File: config.mk
export PLATFORM = asap7
export DESIGN_NAME = tick_counter_flat
export DESIGN_NICKNAME = d
export VERILOG_FILES = /design/src/rtl/tick_counter_if.sv /design/src/rtl/tick_counter.sv /design/src/flat_wrapper.sv
export SDC_FILE = /design/constraint.sdc
export NUM_CORES = 1
export LEC_CHECK = 0
export BUFFER_PORTS_ARGS = -buffer_cell BUFx2_ASAP7_75t_R
export CAP_MARGIN = 20
export CELL_PAD_IN_SITES_DETAIL_PLACEMENT = 1
export CELL_PAD_IN_SITES_GLOBAL_PLACEMENT = 1
export CORE_MARGIN = 1
export CORE_UTILIZATION = 45
export CORNER = WC
export CTS_BUF_LIST = BUFx8_ASAP7_75t_R
export CTS_CLUSTER_SIZE = 28
export DETAILED_ROUTE_END_ITERATION = 8
export PLACE_DENSITY_LB_ADDON = 0.1
export SLEW_MARGIN = 25
export SYNTH_ARGS = -nofsm -noshare
export SYNTH_HDL_FRONTEND = slang
export SYNTH_SLANG_ARGS = --single-unit
File: constraint.sdc
# times in ps, capacitances in fF
create_clock -name clk -period 705 [get_ports clk]
set_input_delay 35.25 -clock clk [delete_from_list [all_inputs] [get_ports clk]]
set_output_delay 35.25 -clock clk [all_outputs]
set_load 1 [all_outputs]
File: src/rtl/tick_counter_if.sv
// Handshake bundle for tick_counter: control inputs in, count/status out.
interface tick_counter_if #(
  parameter int COUNT_WIDTH = 4
);

  logic                   div_in;
  logic                   start;
  logic                   stop;
  logic                   clear;
  logic                   dir;
  logic [COUNT_WIDTH-1:0] count;
  logic                   tick;
  logic                   wrap;
  logic                   running;

  // Driver side: produces the control inputs, observes the counter.
  modport master (
    output div_in,
    output start,
    output stop,
    output clear,
    output dir,
    input  count,
    input  tick,
    input  wrap,
    input  running
  );

  // Counter side.
  modport slave (
    input  div_in,
    input  start,
    input  stop,
    input  clear,
    input  dir,
    output count,
    output tick,
    output wrap,
    output running
  );

endinterface

File: src/rtl/tick_counter.sv
// Counts rising edges of an asynchronous divider output while in RUN.
// Up/down modulo-(MAX_VALUE+1) counter with one-cycle tick and wrap pulses.
module tick_counter #(
  parameter int unsigned COUNT_WIDTH = 4,
  parameter int unsigned MAX_VALUE   = 9
) (
  input logic           clk,
  input logic           rst,
  tick_counter_if.slave bus
);

  localparam logic [COUNT_WIDTH-1:0] MaxCount = COUNT_WIDTH'(MAX_VALUE);

  typedef enum logic {StIdle, StRun} state_e;

  state_e                 state_q, state_d;
  logic                   s1_q, s2_q, prev_q;
  logic                   rise;
  logic                   count_en;
  logic [COUNT_WIDTH-1:0] count_q, count_d;
  logic                   wrap_q, wrap_d;
  logic                   tick_q;
  logic                   running;

  // Two-flop synchronizer for div_in plus one history flop for edge detection.
  always_ff @(posedge clk or posedge rst) begin
    if (rst) begin
      s1_q   <= 1'b0;
      s2_q   <= 1'b0;
      prev_q <= 1'b0;
    end else begin
      s1_q   <= bus.div_in;
      s2_q   <= s1_q;
      prev_q <= s2_q;
    end
  end

  // Rising edge of the synchronized divider; falling edges are ignored.
  assign rise = s2_q & ~prev_q;

  // Tick pulse register, active in every state.
  always_ff @(posedge clk or posedge rst) begin
    if (rst) begin
      tick_q <= 1'b0;
    end else begin
      tick_q <= rise;
    end
  end

  // FSM state register.
  always_ff @(posedge clk or posedge rst) begin
    if (rst) begin
      state_q <= StIdle;
    end else begin
      state_q <= state_d;
    end
  end

  // FSM next state: stop wins over a coincident start; clear never moves state.
  always_comb begin
    state_d = state_q;
    case (state_q)
      StIdle: if (bus.start && !bus.stop) state_d = StRun;
      StRun:  if (bus.stop)               state_d = StIdle;
      default: state_d = StIdle;
    endcase
  end

  // FSM outputs: running is a pure decode of the state register.
  always_comb begin
    running = (state_q == StRun);
  end

  // Count next state. Only the pre-edge state gates counting, so a start
  // coincident with an edge misses it and a coincident stop still counts it.
  always_comb begin
    count_d  = count_q;
    wrap_d   = 1'b0;
    count_en = (state_q == StRun) && rise;
    if (bus.clear) begin
      count_d = '0;
    end else if (count_en) begin
      if (!bus.dir) begin
        // >= keeps the count in range even if it were ever corrupted.
        if (count_q >= MaxCount) begin
          count_d = '0;
          wrap_d  = 1'b1;
        end else begin
          count_d = count_q + 1'b1;
        end
      end else begin
        if (count_q == '0 || count_q > MaxCount) begin
          count_d = MaxCount;
          wrap_d  = (count_q == '0);
        end else begin
          count_d = count_q - 1'b1;
        end
      end
    end
  end

  // Count and wrap registers.
  always_ff @(posedge clk or posedge rst) begin
    if (rst) begin
      count_q <= '0;
      wrap_q  <= 1'b0;
    end else begin
      count_q <= count_d;
      wrap_q  <= wrap_d;
    end
  end

  assign bus.count   = count_q;
  assign bus.tick    = tick_q;
  assign bus.wrap    = wrap_q;
  assign bus.running = running;

endmodule

File: src/flat_wrapper.sv
// flat-port wrapper written by rule: the top's interface ports become plain ports
module tick_counter_flat 
#(
  parameter int unsigned COUNT_WIDTH = 4,
  parameter int unsigned MAX_VALUE   = 9
)
  (clk, rst, bus_div_in, bus_start, bus_stop, bus_clear, bus_dir, bus_count, bus_tick, bus_wrap, bus_running);
  tick_counter_if #(.COUNT_WIDTH(COUNT_WIDTH)) bus_i ();
  input logic clk;
  input logic rst;
  input wire logic [$bits(bus_i.div_in)-1:0] bus_div_in;
  input wire logic [$bits(bus_i.start)-1:0] bus_start;
  input wire logic [$bits(bus_i.stop)-1:0] bus_stop;
  input wire logic [$bits(bus_i.clear)-1:0] bus_clear;
  input wire logic [$bits(bus_i.dir)-1:0] bus_dir;
  output wire logic [$bits(bus_i.count)-1:0] bus_count;
  output wire logic [$bits(bus_i.tick)-1:0] bus_tick;
  output wire logic [$bits(bus_i.wrap)-1:0] bus_wrap;
  output wire logic [$bits(bus_i.running)-1:0] bus_running;
  assign bus_i.div_in = bus_div_in;
  assign bus_i.start = bus_start;
  assign bus_i.stop = bus_stop;
  assign bus_i.clear = bus_clear;
  assign bus_i.dir = bus_dir;
  assign bus_count = bus_i.count;
  assign bus_tick = bus_i.tick;
  assign bus_wrap = bus_i.wrap;
  assign bus_running = bus_i.running;
  tick_counter #(.COUNT_WIDTH(COUNT_WIDTH), .MAX_VALUE(MAX_VALUE)) u_core (.clk(clk), .rst(rst), .bus(bus_i));
endmodule
# After elaboration in Yosys (flattened, before gate mapping)
# Cells that the tools add are included.
word_totals:
  reg_bits: 10
  in_bits: 7
  output_inout_bits: 7
  elab_cells: 33
op_classes:
  n_addsub: 2
  magnitude_cmp: 2
  muxes: 13
  bitwise_logic: 3
  n_reduce_logical: 6
op_table:
  columns: ["operator", "count"]
  rows:
  - ["4-bit 2-to-1 mux", 5]
  - ["1-bit 2-to-1 mux", 7]
  - ["4-bit by 1-bit adder with 4-bit output (second input constant)", 1]
  - ["4-bit >= comparator (second input constant)", 1]
  - ["4-bit greater-than comparator (second input constant)", 1]
  - ["4-bit zero test", 1]
  - ["4-bit by 1-bit subtractor with 4-bit output (second input constant)", 1]
  - ["1-bit logical AND", 2]
  - ["1-bit NOT", 2]
  - ["1-bit one-hot mux with 2 select lines", 1]
  - ["2-bit nonzero test", 1]
  - ["1-bit bitwise AND", 1]
  - ["1-bit zero test", 1]
  - ["1-bit logical OR", 1]

# Depth between registers and ports, before layout
# Gate-level depths: netlist of the first run.
logic_depth:
  depth_word: 6
  mapped_depth: 5
  ltp_nobuf: 4

# Worst setup path after synthesis of the first run
# No wires, ideal clock.
synth_path:
  path_type: "reg-to-reg"
  start: "register u_core.count_q[1] (netlist: u_core.bus.count[1])"
  end: "register u_core.count_q[3] (netlist: u_core.bus.count[3])"
  setup_time_ps: 35.0
  arrival_ps: 277.7
  required_time_ps: 670.0
  setup_slack_ps: 392.4
  path_stages_with_launch: 6
  path_buffers: 1
  synth_period_minus_slack_ps: 312.6
  path_cell_list: "DFFASRHQNx1 -> BUFx12f -> AND3x4 -> OR3x1 -> OAI21x1 -> AO222x2"
synth_between:
  elab_chain_len: 6
synth_rtl:
  columns: ["element", "line", "text"]
  rows:
  - ["start, declared", "tick_counter.sv:20", "logic [COUNT_WIDTH-1:0] count_q, count_d;"]
  - ["start signal, assigned", "tick_counter.sv:108", "count_q <= count_d;"]
  - ["4-bit greater-than comparator / 4-bit zero test (equally long branches)", "tick_counter.sv:92", "if (count_q == '0 || count_q > MaxCount) begin"]
  - ["1-bit logical OR", "tick_counter.sv:92", null]
  - ["4-bit 2-to-1 mux", "tick_counter.sv:92", null]
  - ["4-bit 2-to-1 mux (*)", "tick_counter.sv:83", "if (!bus.dir) begin"]
  - ["4-bit 2-to-1 mux (*)", "tick_counter.sv:82", "end else if (count_en) begin"]
  - ["4-bit 2-to-1 mux (*)", "tick_counter.sv:80", "if (bus.clear) begin"]
# Every way passes the cells marked *; elsewhere a longest branch is shown, timed or not. The select of a mux whose other input is x is not followed.
# A chain may end at the register's enable or synchronous reset.

# Final worst setup path of the first run
# Same ends and word-level chain as after synthesis.

==> run metrics, run 1 <==
DR vias/cell 5.36; global-route wire length before repair 271 µm; Non-Filler Instances 115; period utilisation layout 52.5%; most common cell after layout, fill and taps aside BUFx2; DR vias 616; most frequent cells in the layout BUFx2 (14), DFFASRHQNx1 (10), TIEHIx1 (10); setup TNS 0 ps; PostCTS Resize Cnt 0; max cap viols 0; Critical Path, Cell by Cell AND3x4 -> OR3x1 -> OAI21x1 -> AO222x2; worst skew pair latency 59 ps; FP Rows 16; Layout area overhead 24.3%; Fmax 2700 MHz; Die Span X 6.48 µm; Mapped Area 9.04 µm²; clock sink count 10; CTS tree built; Worst slew margin 44.9%; GR Overflow Total 0; CTS clk-pin slew, worst paths 16 ps; ratio of cells with drive above 1 in the final layout 43.4%; Fillers 140; root buf cell BUFx8; final wirelength 162 µm; Crit path buffers/inverters 0; Syn Inst Count 61; startpoint types flip-flop; DRT antenna net count 0; simple logic cell fraction of the synthesized area 15.0%; clk_skew 0.792 ps; Iter 0 DRT Violations 9; GRT Total Usage 5.08%; arrival time at the worst endpoint 401 ps; crit path max-delay cell type DFFASRHQNx1; Mean Syn Cell Area 0.148 µm²; register area 3.79 µm²; CP endpoint kind flip-flop; sequential-to-total area share from yosys stat 41.9%; IO Port Bufs 13; Hold Path Class in2reg; worst stage delay on the critical path 156 ps; final-stage net count 92; number of global-route vias before repair 638; final number of max-transition violations 0; Final Hold Viols 0; main combinational cell family by area after synthesis compound AO/OA/AOI/OAI gates; Max clock buf depth 2; outcome complete, no violations; static leakage 128 nW; GPL Wtd Cong 0.483; Initial Util 47.3%; synth unique cells 28; # placed instances 111; total CTS buffers 3; die height 6.48 µm; WL/cell 1.41 µm; Multi-input gate area 3.70 µm²; post-synthesis adder-cell area fraction 0%; Yosys warning count 1; pwr dens 2630 nW/µm²; Worst path top cell family by delay flip-flops; HPWL Detailed 123 µm; xor/xnor share of the synthesized area 3.71%; register bit total from synthesis 10; Residual DRC 0; WS Path Type reg2reg; Final setup viols 0; largest net degree at the start of global routing 11; minimum clock period 370 ps; Slew @ Worst Pin 176 ps; Max VDD drop 1100 µV; antenna cells 0; critical path required time 735 ps; Initial DRT Pass Iterations 2; H-tree Lvls 1; io pins 14; worst-path fanout max 7; complex-gate fraction of the synthesized area 22.3%; Die ar. 42.0 µm²; total core area 19.1 µm²; RSZ-0062 raised after global routing false
-- state kept, by name (all words and copies together), names as in the netlist --
name,flops
u_core.bus.wrap,1
u_core.s1_q,1
u_core.prev_q,1
u_core.s2_q,1
u_core.bus.tick,1
u_core.bus.count,4
u_core.bus.running,1
-- cells in the mapped netlist, drive strengths merged --
cell	count	area, µm²
BUF	4	0.671
AO31	1	0.233
OAI21	3	0.350
NOR2	2	0.175
OA211	1	0.117
AND3	5	0.554
OR3	2	0.175
AO22	2	0.277
AO21	3	0.262
AND2	3	0.262
AO222	2	0.350
TIEHI	1	0.0437
INV	14	0.831
XOR2	1	0.175
OA21	3	0.306
DFFASRHQN	10	3.79
AND4	1	0.102
XNOR2	1	0.160
NAND2	1	0.0875
AO32	1	0.117
-- worst reg2reg max path, stage by stage, from the launching register on --
cell	delay [ps]
DFFASRHQNx1	156
AND3x4	81
OR3x1	52
OAI21x1	14
AO222x2	38
-- path summary, 6_finish.rpt --
path | cells after the start | startpoint | to | slack (ps)
max reg2reg | 4 | u_core.bus.count[1] | u_core.bus.count[3] | 335
min in group asynchronous | 2 | rst | u_core.bus.count[1] | 8
max | 4 | u_core.bus.count[1] | u_core.bus.count[3] | 335
min | 2 | bus_div_in | u_core.s1_q | 5
max in group asynchronous | 2 | rst | u_core.bus.running | 670
min reg2reg | 1 | u_core.s1_q | u_core.s2_q | 69
-- kinds of logic (layout without fill, tap and decap cells) --
kind of cell | Yosys count | count (layout)
and+or+nand+nor | 14 | 14
AOI/OAI and AO/OA | 16 | 16
DFF | 10 | 10
xor gates and xnor gates | 2 | 2
buffers and inverters | 18 | 31
other | 1 | 10
-- power by group --
part	switching, mW	total (mW)	internal [mW]
Combinational	0.00214	0.00406	0.00183
Sequential	0.000516	0.00985	0.00931
Clock	0.00438	0.0156	0.0113
Total	0.00704	0.0296	0.0224
-- per-stage QoR --
stage	hold WS [ps]	util (%)	power (mW)	setup WS (ps)	cell area, µm²
after floorplan	16.4	-	0.0132	392	9.43
after global placement	42.0	55.6	0.0139	340	10.6
after detailed placement	42.4	55.6	0.0140	336	10.6
after CTS	4.09	58.8	0.0296	335	11.2
after global routing	4.53	58.8	0.0303	329	11.2
final	4.55	58.8	0.0296	335	11.2
-- routing by layer --
metal | wire length (µm) | part of all wire, % | global-route usage (%)
M2 | 63 | 39 | 10.3
M3 | 81 | 50 | 10.5
M4 | 12 | 7.4 | 2.20
M5 | 6 | 3.7 | 1.84
M6 | 0 | 0 | 0
M7 | 0 | 0 | 0
-- final cells by class --
type	instances	share of cell area (%)
flip-flops and latches	10	33.7
multi-input cells	32	32.9
repair buffers	14	9.08
well taps	32	8.30
inverters	14	7.39
clock buffers	3	4.67
tie cells	10	3.89
-- timing repair --
action / 4_1_cts / 5_1_grt
hold endpoints to repair: 1 / 0
hold buffers: 1 / 0
setup buffers: 0 / 0
No activity file was read; power rests on OpenSTA's default activity.
==> inputs of run 2 (changes only) <==
clock period = 370 ps   (was 705 ps; I/O delays follow)
==> run metrics, run 2 (same netlist as run 1, synthesis figures left out) <==
R2R depth 4 (unchanged); Max VDD drop 2010 µV (+83%); Area after DPL 10.9 µm² (+2.2%); final wirelength 173 µm (+6.8%); Final Hold Slack 14.5 ps (+9.97 ps); Multi-input gate area 3.70 µm² (unchanged); Iter 0 DRT Violations 7 (-2); Crit path buffers/inverters 0 (unchanged); number of global-route vias before repair 660 (+3.4%); Routed M2 length 70 µm (+11%); clock sink count 10 (unchanged); max cap viols 0 (unchanged); RSZ-0062 raised after global routing false; top routing layer in use M5; Largest register FFs 4 (unchanged); final-stage net count 99 (+7.6%); Fmax 3030 MHz (+12%); M4 wire len 13 µm (+8.3%); Initial DRT Pass Iterations 2 (unchanged); most common cell after layout, fill and taps aside BUFx2; final number of max-transition violations 0 (unchanged); Non-Filler Instances 123 (+7.0%); Levels on crit path 4 (unchanged); WL M3 82 µm (+1.2%); Hold Path Class in2reg; startpoint types flip-flop; CTS tree built; worst-path fanout max 6 (-1); global-route wire length before repair 298 µm (+10%); Final Hold Viols 0 (unchanged); H-tree Lvls 1 (unchanged); Slew @ Worst Pin 134 ps (-41.8 ps); Residual DRC 0 (unchanged); CTS clk-pin slew, worst paths 17 ps (about the same); IO Port Bufs 13 (unchanged); Max clock buf depth 2 (unchanged); largest net degree at the start of global routing 11 (unchanged); die height 6.48 µm (unchanged); Worst path top cell family by delay flip-flops; DRT antenna net count 0 (unchanged); Internal 0.0503 mW (+120%); CP endpoint kind flip-flop; GPL Wtd Cong 0.491 (+1.6%); WL/cell 1.41 µm (-0.16%); WS Path Type reg2reg; HPWL Detailed 133 µm (+8.2%); register area 3.79 µm² (unchanged); pwr dens 5460 nW/µm² (+110%); Worst slew margin 58.0% (+13 points); Seq pwr share 28.4% (-4.9 points); Final Instance Area 11.9 µm² (+6.2%); clk_skew 1.26 ps (+0.470 ps); Initial Util 47.3% (unchanged); arrival time at the worst endpoint 362 ps (-39 ps); Layout area overhead 32.1%; total core area 19.1 µm² (unchanged); Sw Pwr 0.0148 mW (+110%); critical path required time 401 ps (-334 ps); GR Overflow Total 0 (unchanged); total CTS buffers 3 (unchanged); # placed instances 114 (+2.7%); GRT Total Usage 5.80% (+0.72 points); ratio of cells with drive above 1 in the final layout 48.4% (+5.0 points); Final setup viols 0 (unchanged); Hold Crit Depth 3 (+1); Post-CTS Setup Inserts 0 (unchanged); period utilisation layout 89.3% (+37 points); Die Span X 6.48 µm (unchanged); Critical Path, Cell by Cell AND3x4 -> OR3x1 -> OAI21x1 -> AO222x2; Die ar. 42.0 µm² (unchanged); antenna cells 0 (unchanged); root buf cell BUFx8; setup TNS 0 ps (unchanged); Fillers 160 (+14%); outcome complete, no violations; crit path max-delay cell type DFFASRHQNx1; most frequent cells in the layout BUFx2 (20), DFFASRHQNx1 (10), TIEHIx1 (10); Logic pwr share 13.4% (-0.3 points); FP Rows 16 (unchanged); switch share 22.6% (-1.2 points); minimum clock period 331 ps (-39.7 ps); DR vias 665 (+8.0%); DR vias/cell 5.41 (+0.93%); static leakage 140 nW (+9.7%); worst skew pair latency 60 ps (about the same); Clock power frac 58.2% (+5.3 points); worst stage delay on the critical path 134 ps (-22 ps); io pins 14 (unchanged); flop2flop setup slack 39 ps (-295 ps)
-- run 2: changes by cell type in the layout (fill, tap and decap cells not counted), sizes merged --
cell | previous run | this run
BUF | 17 | 25
-- run 2: what timing repair did --
item | in CTS | in global routing
endpoints found under the hold margin | 12 | 0
hold buffers | 5 | 0
gates resized for setup | 0 | 0
-- run 2: cell type report --
cell class                 count  area share (%)
inverter                      14            6.96
tap                           32            7.81
tie                           10            3.66
sequential                    10            31.7
clock buffer                   4            5.86
timing repair buffer          21            12.9
multi-input combinational     32            31.0
-- run 2: worst register-to-register path, stage by stage, from the launching register on --
cell	delay, ps
DFFASRHQNx1	134
AND3x4	67
OR3x1	51
OAI21x1	14
AO222x2	36
-- run 2: path summary, 6_finish.rpt --
kind | start | end
worst max-delay path | u_core.bus.count[0] | u_core.bus.count[3]
max in group asynchronous | rst | u_core.s2_q
min in group asynchronous | rst | u_core.bus.tick
worst max register to register | u_core.bus.count[0] | u_core.bus.count[3]
worst min-delay path | bus_div_in | u_core.s1_q
worst min register to register | u_core.s1_q | u_core.s2_q
-- run 2: through the flow --
step / utilization, % / setup slack (ps) / power, mW
2_1_floorplan: - / 57.4 / 0.0251
3_3_place_gp: 56.9 / 43.7 / 0.0266
3_5_place_dp: 56.9 / 39.9 / 0.0268
4_1_cts: 62.4 / 39.1 / 0.0654
5_1_grt: 62.4 / 30.9 / 0.0674
6_report: 62.4 / 39.4 / 0.0652
-- run 2: power groups by stage --
stage          logic, mW  registers [mW]  clock network (mW)
3_5_place_dp     0.00791          0.0189                   0
6_report         0.00871          0.0185              0.0380
4_1_cts          0.00865          0.0186              0.0382
3_3_place_gp     0.00779          0.0188                   0
5_1_grt          0.00924          0.0186              0.0395
2_1_floorplan    0.00661          0.0185                   0
-- run 2: per-layer routing --
layer	GRT usage (%)	vias to the layer above
M6	0	0
M1	-	248
M2	12.2	373
M4	2.80	11
M7	0	-
M3	10.6	33
M5	3.18	0
==> inputs of run 3 (changes only) <==
--- a/config.mk
+++ b/config.mk
@@ -7,2 +7,3 @@
 export LEC_CHECK = 0
+export ABC_AREA = 1
 export BUFFER_PORTS_ARGS = -buffer_cell BUFx2_ASAP7_75t_R
@@ -17,2 +18,3 @@
 export DETAILED_ROUTE_END_ITERATION = 8
+export HOLD_SLACK_MARGIN = 5.0
 export PLACE_DENSITY_LB_ADDON = 0.1
==> constraint.sdc (replaced) <==
# times in ps, capacitances in fF
create_clock -name clk -period 370 [get_ports clk]
set_input_delay 74 -clock clk [delete_from_list [all_inputs] [get_ports clk]]
set_output_delay 74 -clock clk [all_outputs]
set_load 1 [all_outputs]
==> run metrics, run 3 <==
outcome complete, no violations; clock sink count 10 (unchanged); Worst slew margin 59.1% (+1.1 points); number of global-route vias before repair 613 (-7.1%); Clock power frac 51.3% (-6.9 points); critical path required time 296 ps (-105 ps); max cap viols 0 (unchanged); RSZ-0062 raised after global routing false; M4 wire len 11 µm (-15%); FP Rows 16 (unchanged); worst-path fanout max 6 (unchanged); Internal 0.0435 mW (-14%); Final Instance Area 11.7 µm² (-1.8%); Worst R2R Start u_core.bus.count[0]; register bit total from synthesis 10 (unchanged); Seq pwr share 31.9% (+3.5 points); Sw Pwr 0.0158 mW (+7.2%); Routed M2 length 60 µm (-14%); worst skew pair latency 60 ps (about the same); register area 3.79 µm² (unchanged); CP endpoint kind primary output; Iter 0 DRT Violations 1 (-6); io pins 14 (unchanged); Non-Filler Instances 121 (-1.6%); CTS clk-pin slew, worst paths 16 ps (about the same); GRT Total Usage 5.42% (-0.38 points); Logic pwr share 16.8% (+3.4 points); WL/cell 1.35 µm (-4.2%); most common cell after layout, fill and taps aside BUFx2; synth unique cells 22 (-21%); WS Path Type reg2out; minimum clock period 340 ps (+8.97 ps); Die ar. 42.7 µm² (+1.7%); Multi-input gate area 4.21 µm² (+14%); pwr dens 5070 nW/µm² (-7.2%); WL M3 80 µm (-2.4%); Slew @ Worst Pin 131 ps (-3.48 ps); HPWL Detailed 130 µm (-2.2%); Fillers 149 (-6.9%); Mean Syn Cell Area 0.142 µm² (-3.9%); final-stage net count 98 (-1.0%); DRT antenna net count 0 (unchanged); static leakage 131 nW (-6.3%); GR Overflow Total 0 (unchanged); Final setup viols 0 (unchanged); Commonest cells post-synth DFFASRHQNx1 (10), OAI21x1 (9), INVx1 (7), NAND2x1 (7), AOI21x1 (5); cell taking the most area after synthesis DFFASRHQNx1; Hold Crit Start bus_div_in; root buf cell BUFx8; Initial Util 47.8% (+0.56 points); most frequent cells in the layout BUFx2 (14), DFFASRHQNx1 (10), TIEHIx1 (10); synth top area cells DFFASRHQNx1 (41%), OAI21x1 (11%), NAND2x1 (6.6%); H-tree Lvls 1 (unchanged); Post-CTS Setup Inserts 0 (unchanged); die height 6.54 µm (+0.83%); period utilisation layout 91.8% (+2.4 points); final number of max-transition violations 0 (unchanged); sequential-to-total area share from yosys stat 40.9% (-0.99 points); CTS tree built; Syn Inst Count 65 (+6.6%); largest net degree at the start of global routing 11 (unchanged); Top FF cell, synth DFFASRHQNx1; Critical Path Start u_core.bus.count[0]; fin util 60.5% (-1.9 points); Yosys warning count 1 (unchanged); antenna cells 0 (unchanged); switch share 26.6% (+4.0 points); IO Port Bufs 13 (unchanged); final wirelength 163 µm (-5.8%); total core area 19.4 µm² (+1.2%); Initial DRT Pass Iterations 2 (unchanged); cts-stage hold buffer count 0 (-5); global-route wire length before repair 263 µm (-12%); arrival time at the worst endpoint 266 ps (-96 ps); setup TNS 0 ps (unchanged); Synth top area share 40.9% (-0.99 points); total CTS buffers 3 (unchanged); Largest register FFs 4 (unchanged); Max VDD drop 1640 µV (-18%); Mapped Area 9.26 µm² (+2.4%); Layout area overhead 26.6%; DR vias/cell 4.87 (-10%); Fmax 2950 MHz (-2.6%); # placed instances 118 (+3.5%); GPL Wtd Cong 0.474 (-3.4%); Residual DRC 0 (unchanged); Max clock buf depth 2 (unchanged); PostCTS Resize Cnt 0 (unchanged); Hold Path Class in2reg; Area after DPL 11.2 µm² (+2.9%); count leader, synth DFFASRHQNx1; DR vias 589 (-11%); async set-or-reset flop fraction in the synthesized netlist 100% (unchanged); Final Hold Viols 0 (unchanged); ratio of cells with drive above 1 in the final layout 40.4% (-7.9 points); startpoint types flip-flop; Die Span X 6.54 µm (+0.83%); clk_skew 1.24 ps (-0.0235 ps)
-- run 3: cell types whose count changed in the layout (fill, tap and decap cells not counted), moves of 4 or more --
cell	delta
BUFx2	-6
AOI21x1	+5
NAND2x1	+6
OAI21x1	+6
AND3x1	-4
-- run 3: worst paths after layout --
kind	slack, ps	depth (start not counted)	to
worst min-delay path	16	1	u_core.s1_q
worst max register to register	49	5	u_core.bus.count[2]
min in group asynchronous	44	2	u_core.s2_q
worst max-delay path	30	2	bus_count[0]
worst min register to register	71	1	u_core.s2_q
max in group asynchronous	300	2	u_core.bus.tick
-- run 3: kinds of logic after synthesis --
logic type | count (synthesis) | synth area share [%]
simple gates | 18 | 20.3
flops | 10 | 40.9
compound gates | 18 | 21.7
other cells | 1 | 0.472
buf+inv | 16 | 13.1
xor+xnor | 2 | 3.46
-- run 3: power groups by stage --
stage	Clock [mW]	Combinational, mW	Sequential, mW
3_5_place_dp	0	0.0100	0.0193
3_3_place_gp	0	0.00989	0.0192
2_1_floorplan	0	0.00853	0.0189
6_report	0.0305	0.00998	0.0190
5_1_grt	0.0317	0.0106	0.0190
4_1_cts	0.0305	0.0101	0.0190
-- run 3: cell type report --
type                    count  share of cell area [%]
clock buffers               3                    4.48
inverters                  14                    6.84
multi-input cells          38                    35.9
flip-flops and latches     10                    32.3
well taps                  32                    7.96
repair buffers             14                    8.71
tie cells                  10                    3.73
-- run 3: critical path, cell delays in order (launching register included) --
cell and delay, ps:
DFFASRHQNx1 139, INVx3 30, BUFx2 35
-- run 3: per-stage QoR --
step / hold WS (ps) / worst slack [ps] / total power [mW]
floorplan: 55.1 / 83.3 / 0.0274
global placement: 68.5 / 55.6 / 0.0291
detailed placement: 72.3 / 51.8 / 0.0293
CTS: 16.0 / 28.6 / 0.0595
global route: 15.1 / 22.3 / 0.0613
finish: 15.9 / 30.5 / 0.0594
-- run 3: metal layers --
metal	GRT usage [%]	share of wire (%)
M4	2.30	6.7
M3	10.4	49
M5	4.51	7.4
M6	0	0
M7	0	0
M2	9.64	37
